<file path="config.mk">
export PLATFORM = asap7
export DESIGN_NAME = tstream_serializer_flat
export DESIGN_NICKNAME = d
export VERILOG_FILES = /design/src/rtl/tstream_serializer_if.sv /design/src/rtl/tstream_serializer.sv /design/src/flat_wrapper.sv
export SDC_FILE = /design/constraint.sdc
export NUM_CORES = 1
export LEC_CHECK = 0
export BUFFER_PORTS_ARGS = -buffer_cell BUFx3_ASAP7_75t_R
export CAP_MARGIN = 20
export CORE_ASPECT_RATIO = 1.1
export CORE_MARGIN = 2
export CORE_UTILIZATION = 29
export CORNER = TC
export DETAILED_ROUTE_END_ITERATION = 10
export MAX_ROUTING_LAYER = M5
export RECOVER_POWER = 25
export SYNTH_ARGS = -nofsm -noshare
export SYNTH_HDL_FRONTEND = slang
export SYNTH_SLANG_ARGS = --single-unit
</file>
<file path="constraint.sdc">
# times in ps, capacitances in fF
create_clock -name CLK -period 370 [get_ports CLK]
set_input_delay 55.5 -clock CLK [delete_from_list [all_inputs] [get_ports CLK]]
set_output_delay 55.5 -clock CLK [all_outputs]
set_load 5 [all_outputs]
</file>
<file path="src/rtl/tstream_serializer_if.sv">
// rtl/tstream_serializer_if.sv - ACT/NEXT wide-in / narrow-out bundle for the downsizing serializer.
// slave is the serializer's view; master is the producer/consumer side.
interface tstream_serializer_if #(
   parameter int Width = 8,
   parameter int Ratio = 4
);
   logic                        ACTL;
   logic                        NEXTL;
   logic [Width*Ratio-1:0]      DI;
   logic [$clog2(Ratio)-1:0]    SZ;
   logic                        ACTH;
   logic                        NEXTH;
   logic [Width-1:0]            DO;
   logic                        LAST;

   modport slave (
      input  ACTL, DI, SZ, NEXTH,
      output NEXTL, ACTH, DO, LAST
   );

   modport master (
      output ACTL, DI, SZ, NEXTH,
      input  NEXTL, ACTH, DO, LAST
   );
endinterface

</file>
<file path="src/rtl/tstream_serializer.sv">
// rtl/tstream_serializer.sv - downsizing ACT/NEXT serializer, wide word in, LSB-first narrow beats out.
// A holding register refills while the shift register drains, so multi-beat words run back to back.
module tstream_serializer #(
   parameter int Width = 8,
   parameter int Ratio = 4
) (
   input logic CLK,
   input logic RESET,
   tstream_serializer_if.slave bus
);
   localparam int CW = $clog2(Ratio);
   localparam int WW = Width * Ratio;
   localparam int SW = Width * (Ratio - 1);

   logic [WW-1:0]    hr_q, hr_d;
   logic [CW-1:0]    hsz_q, hsz_d;
   logic             hv_q, hv_d;
   logic [SW-1:0]    sr_q, sr_d;
   logic [CW-1:0]    rem_q, rem_d;
   logic [Width-1:0] do_q, do_d;
   logic             last_q, last_d;
   logic             acth_q, acth_d;
   logic             out_free;
   logic             accept;

   assign out_free = ~acth_q | bus.NEXTH;
   assign accept   = bus.ACTL & ~hv_q;

   always_comb begin
      hr_d   = hr_q;
      hsz_d  = hsz_q;
      hv_d   = hv_q;
      sr_d   = sr_q;
      rem_d  = rem_q;
      do_d   = do_q;
      last_d = last_q;
      acth_d = acth_q;

      if (accept) begin
         hr_d  = bus.DI;
         hsz_d = bus.SZ;
         hv_d  = 1'b1;
      end

      if (out_free) begin
         if (rem_q != '0) begin
            do_d   = sr_q[Width-1:0];
            sr_d   = sr_q >> Width;
            rem_d  = rem_q - CW'(1);
            last_d = (rem_q == CW'(1));
            acth_d = 1'b1;
         end else if (hv_q) begin
            // SZ=0 encodes a full word; the wrap of 0-1 gives Ratio-1 remaining beats.
            do_d   = hr_q[Width-1:0];
            sr_d   = hr_q[WW-1:Width];
            rem_d  = hsz_q - CW'(1);
            last_d = (hsz_q == CW'(1));
            acth_d = 1'b1;
            hv_d   = 1'b0;
         end else begin
            acth_d = 1'b0;
         end
      end
   end

   always_ff @(posedge CLK) begin
      if (!RESET) begin
         hr_q   <= '0;
         hsz_q  <= '0;
         hv_q   <= 1'b0;
         sr_q   <= '0;
         rem_q  <= '0;
         do_q   <= '0;
         last_q <= 1'b0;
         acth_q <= 1'b0;
      end else begin
         hr_q   <= hr_d;
         hsz_q  <= hsz_d;
         hv_q   <= hv_d;
         sr_q   <= sr_d;
         rem_q  <= rem_d;
         do_q   <= do_d;
         last_q <= last_d;
         acth_q <= acth_d;
      end
   end

   assign bus.NEXTL = ~hv_q;
   assign bus.ACTH  = acth_q;
   assign bus.DO    = do_q;
   assign bus.LAST  = last_q;
endmodule
</file>
<file path="src/flat_wrapper.sv">
// flat-port wrapper written by rule: the top's interface ports become plain ports
module tstream_serializer_flat 
#(
   parameter int Width = 8,
   parameter int Ratio = 4
)
  (CLK, RESET, bus_ACTL, bus_DI, bus_SZ, bus_NEXTH, bus_NEXTL, bus_ACTH, bus_DO, bus_LAST);
  tstream_serializer_if #(.Width(Width), .Ratio(Ratio)) bus_i ();
  input logic CLK;
  input logic RESET;
  input wire logic [$bits(bus_i.ACTL)-1:0] bus_ACTL;
  input wire logic [$bits(bus_i.DI)-1:0] bus_DI;
  input wire logic [$bits(bus_i.SZ)-1:0] bus_SZ;
  input wire logic [$bits(bus_i.NEXTH)-1:0] bus_NEXTH;
  output wire logic [$bits(bus_i.NEXTL)-1:0] bus_NEXTL;
  output wire logic [$bits(bus_i.ACTH)-1:0] bus_ACTH;
  output wire logic [$bits(bus_i.DO)-1:0] bus_DO;
  output wire logic [$bits(bus_i.LAST)-1:0] bus_LAST;
  assign bus_i.ACTL = bus_ACTL;
  assign bus_i.DI = bus_DI;
  assign bus_i.SZ = bus_SZ;
  assign bus_i.NEXTH = bus_NEXTH;
  assign bus_NEXTL = bus_i.NEXTL;
  assign bus_ACTH = bus_i.ACTH;
  assign bus_DO = bus_i.DO;
  assign bus_LAST = bus_i.LAST;
  tstream_serializer #(.Width(Width), .Ratio(Ratio)) u_core (.CLK(CLK), .RESET(RESET), .bus(bus_i));
endmodule
</file>
==> results.sh <==
export IMPL_reg2reg_depth=5
export IMPL_synth_ff_type="DFFHQNx1"
export IMPL_power_leakage_nw=45.6
export IMPL_initial_utilization_pct=29.5
export IMPL_switchingPower_w=0.000162
export IMPL_postCtsSetupBuffers=0
export IMPL_setup_violations=0
export IMPL_pwr_share_comb_pct=21.9
export IMPL_required_ps=428
export IMPL_fin_tns_setup_ps=0
export IMPL_critPathCapture="u_core.bus.DO[4]"
export IMPL_clock_sink_count=71
export IMPL_drtPass1Iterations=3
export IMPL_gp_congestion=0.533
export IMPL_clock_latency_ps=63
export IMPL_postCtsHoldBufs=0
export IMPL_finalWorstPathRequiredPeriod_ps=299
export IMPL_crit_family="compound AO/OA/AOI/OAI gates"
export IMPL_synth_common_cells="DFFHQNx1, NAND2x1, OA211x2"
export IMPL_track_usage_pct=4.90
export IMPL_grt_pass1_wl_um=1330
export IMPL_cts_tree="done"
export IMPL_io_pins=49
export IMPL_finalCritPeriodShare_pct=80.8
export IMPL_syn_area_per_cell_um2=0.134
export IMPL_final_fill_count=760
export IMPL_clockBufferDepth=2
export IMPL_grt_pass1_vias=2755
export IMPL_tightest_slew_ps=156
export IMPL_drc=0
export IMPL_antenna_left=0
export IMPL_intPower_w=0.000429
export IMPL_coreArea_um2=154
export IMPL_clockPowerShare_pct=31.2
export IMPL_synth_area_leader_cell="DFFHQNx1"
export IMPL_hp_class="in2reg"
export IMPL_start_kind="flop"
export IMPL_cts_resized=0
export IMPL_syn_nets=376
export IMPL_worstReg2RegStart="u_core.rem_q[1]"
export IMPL_slew_headroom_pct=51.2
export IMPL_yosysWarnings=1
export IMPL_synth_top_cell_area_share_pct=45.6
export IMPL_rsz0062_at_grt="false"
export IMPL_via_per_inst=5.95
export IMPL_die_w_um=15.9
export IMPL_yosysSeqAreaShare_pct=45.6
export IMPL_pwr_share_seq_pct=46.9
export IMPL_vias=2824
export IMPL_overflow=0
export IMPL_switching_share_pct=27.4
export IMPL_root_buffer="BUFx4"
export IMPL_pre_cts_slack_ps=102
export IMPL_cts_buffers_inserted=9
export IMPL_htree_levels=3
export IMPL_ys_top_cells_by_area="DFFHQNx1, OA211x2, NAND2x1"
export IMPL_antennaDiodeCount=0
export IMPL_drv_cap=0
export IMPL_fin_skew_ps=4.37
export IMPL_crit_buf_inv=1
export IMPL_row_count=48
export IMPL_path_class="reg2reg"
export IMPL_crit_start="u_core.rem_q[1]"
export IMPL_async_flop_share_pct=0
export IMPL_max_stage_delay_ps=78
export IMPL_drive_above_1_share_pct=44.1
export IMPL_hold_violations=0
export IMPL_dpl_hpwl_um=585
export IMPL_maxSlewViolCount=0
export IMPL_syn_area_um2=45.4
export IMPL_ys_types=22
export IMPL_synth_cells=338
export IMPL_grt_max_degree=72
export IMPL_syn_to_final_growth_pct=15.1
export IMPL_slowest_stage="DFFHQNx1"
export IMPL_status="finished, final reports clean"
export IMPL_cp_depth=5
export IMPL_clock_fmax_ghz=3.34
export IMPL_cp_max_fo=37
export IMPL_fin_nets=413
export IMPL_reg2reg_setup_slack_ps=71
export IMPL_synth_seq_cells=71
export IMPL_ir_drop_uv=2860
export IMPL_layout_setup_ws_ps=71.0
export IMPL_clk_pin_slew_worst_paths_ps=23
export IMPL_drt_wirelength_per_cell_um=1.71
export IMPL_timing_rr_end="u_core.bus.DO[4]"
export IMPL_numPortBuffers=48
export IMPL_power_density_nw_per_um2=11300
export IMPL_drt_total_wl_um=814
export IMPL_drt_iter0_drc=110
export IMPL_worstPathArrival_ps=357
export IMPL_synth_most_common_cell="DFFHQNx1"
export IMPL_design_die_area_um2=273
export IMPL_cp_end_kind="flop"
export IMPL_path_cells="AND3x1 > NOR2x1 > BUFx6f > OA211x2 > OA21x2"
export IMPL_fp_dieH_um=17.1
==> how the worst min path moves through the flow <==
stage,startpoint,to,cells after the start
after floorplan,u_core.sr_q[16],u_core.sr_q[16],2
after global placement,u_core.hr_q[27],u_core.sr_q[19],2
after detailed placement,u_core.hr_q[24],u_core.sr_q[16],2
after CTS,bus_SZ[1],u_core.hsz_q[1],2
after global routing,bus_DI[31],u_core.hr_q[31],2
final,bus_DI[31],u_core.hr_q[31],2
==> final cells by class <==
type	count	area (um2)	area share, %
inverters	38	1.66	3.18
flip-flops and latches	71	20.7	39.6
repair buffers	54	4.69	8.97
multi-input cells	201	20.3	38.9
clock buffers	15	2.11	4.04
well taps	96	2.80	5.35
==> layer usage <==
layer	up-vias	routed length [um]	track usage [%]
M6	0	0	-
M2	1478	315	7.58
M3	91	363	6.71
M5	0	69	2.33
M4	59	66	2.00
M1	1196	-	-
M7	-	0	-
==> sequential cells by signal (all words and copies together) (netlist names) <==
signal	cells
u_core.hr_q	32
u_core.bus.ACTH	1
u_core.hsz_q	2
u_core.hv_q	1
u_core.bus.DO	8
u_core.bus.LAST	1
u_core.sr_q	24
u_core.rem_q	2
==> power by group through the flow <==
stage	clock [W]	sequential (W)	combinational, W
3_3_place_gp	0	0.000287	0.000133
5_1_grt	0.000195	0.000279	0.000137
4_1_cts	0.000188	0.000278	0.000134
2_1_floorplan	0	0.000285	0.000119
6_report	0.000184	0.000277	0.000129
3_5_place_dp	0	0.000287	0.000134
==> per-stage QoR <==
stage	utilization, %	total power, W	instances	hold WS (ps)	cell area [um2]
after global placement	32.8	0.000419	460	71.9	50.5
final	34.0	0.000591	475	21.0	52.3
after floorplan	-	0.000404	338	69.7	45.4
after global routing	34.0	0.000611	475	16.2	52.3
after detailed placement	32.8	0.000420	460	72.1	50.5
after CTS	34.2	0.000600	475	19.2	52.6
==> cells by family after synthesis <==
| kind of cell | Yosys count | synth area share, % |
|---|---|---|
| flip-flops | 71 | 45.6 |
| buffers and inverters | 66 | 9.30 |
| XOR/XNOR | 1 | 0.353 |
| AO/OA/AOI/OAI | 98 | 24.7 |
| AND/OR/NAND/NOR | 102 | 20.1 |
==> cells in the final DEF, fill, tap and decap left out <==
master	Yosys	final
BUFx3	5	42
OAI22x1	8	8
BUFx24	0	1
BUFx6f	5	2
OAI21x1	1	1
BUFx4f	2	3
AND2x2	9	9
BUFx2	16	10
OA21x2	28	28
OR3x1	1	1
XNOR2x2	1	1
NOR2x1	26	27
NAND2x1	60	60
BUFx4	0	9
AND3x1	2	3
OR2x2	1	1
INVx1	38	38
AOI21x1	1	1
DFFHQNx1	71	71
AO21x1	1	1
BUFx10	0	2
AND5x1	1	1
OA211x2	59	59
==> worst register-to-register path, stage delays in order, from the launching register on <==
cell and delay [ps]:
DFFHQNx1 78, AND3x1 40, NOR2x1 36, BUFx6f 45, OA211x2 71, OA21x2 25
Note: power is estimated with default switching activity, not from simulation.
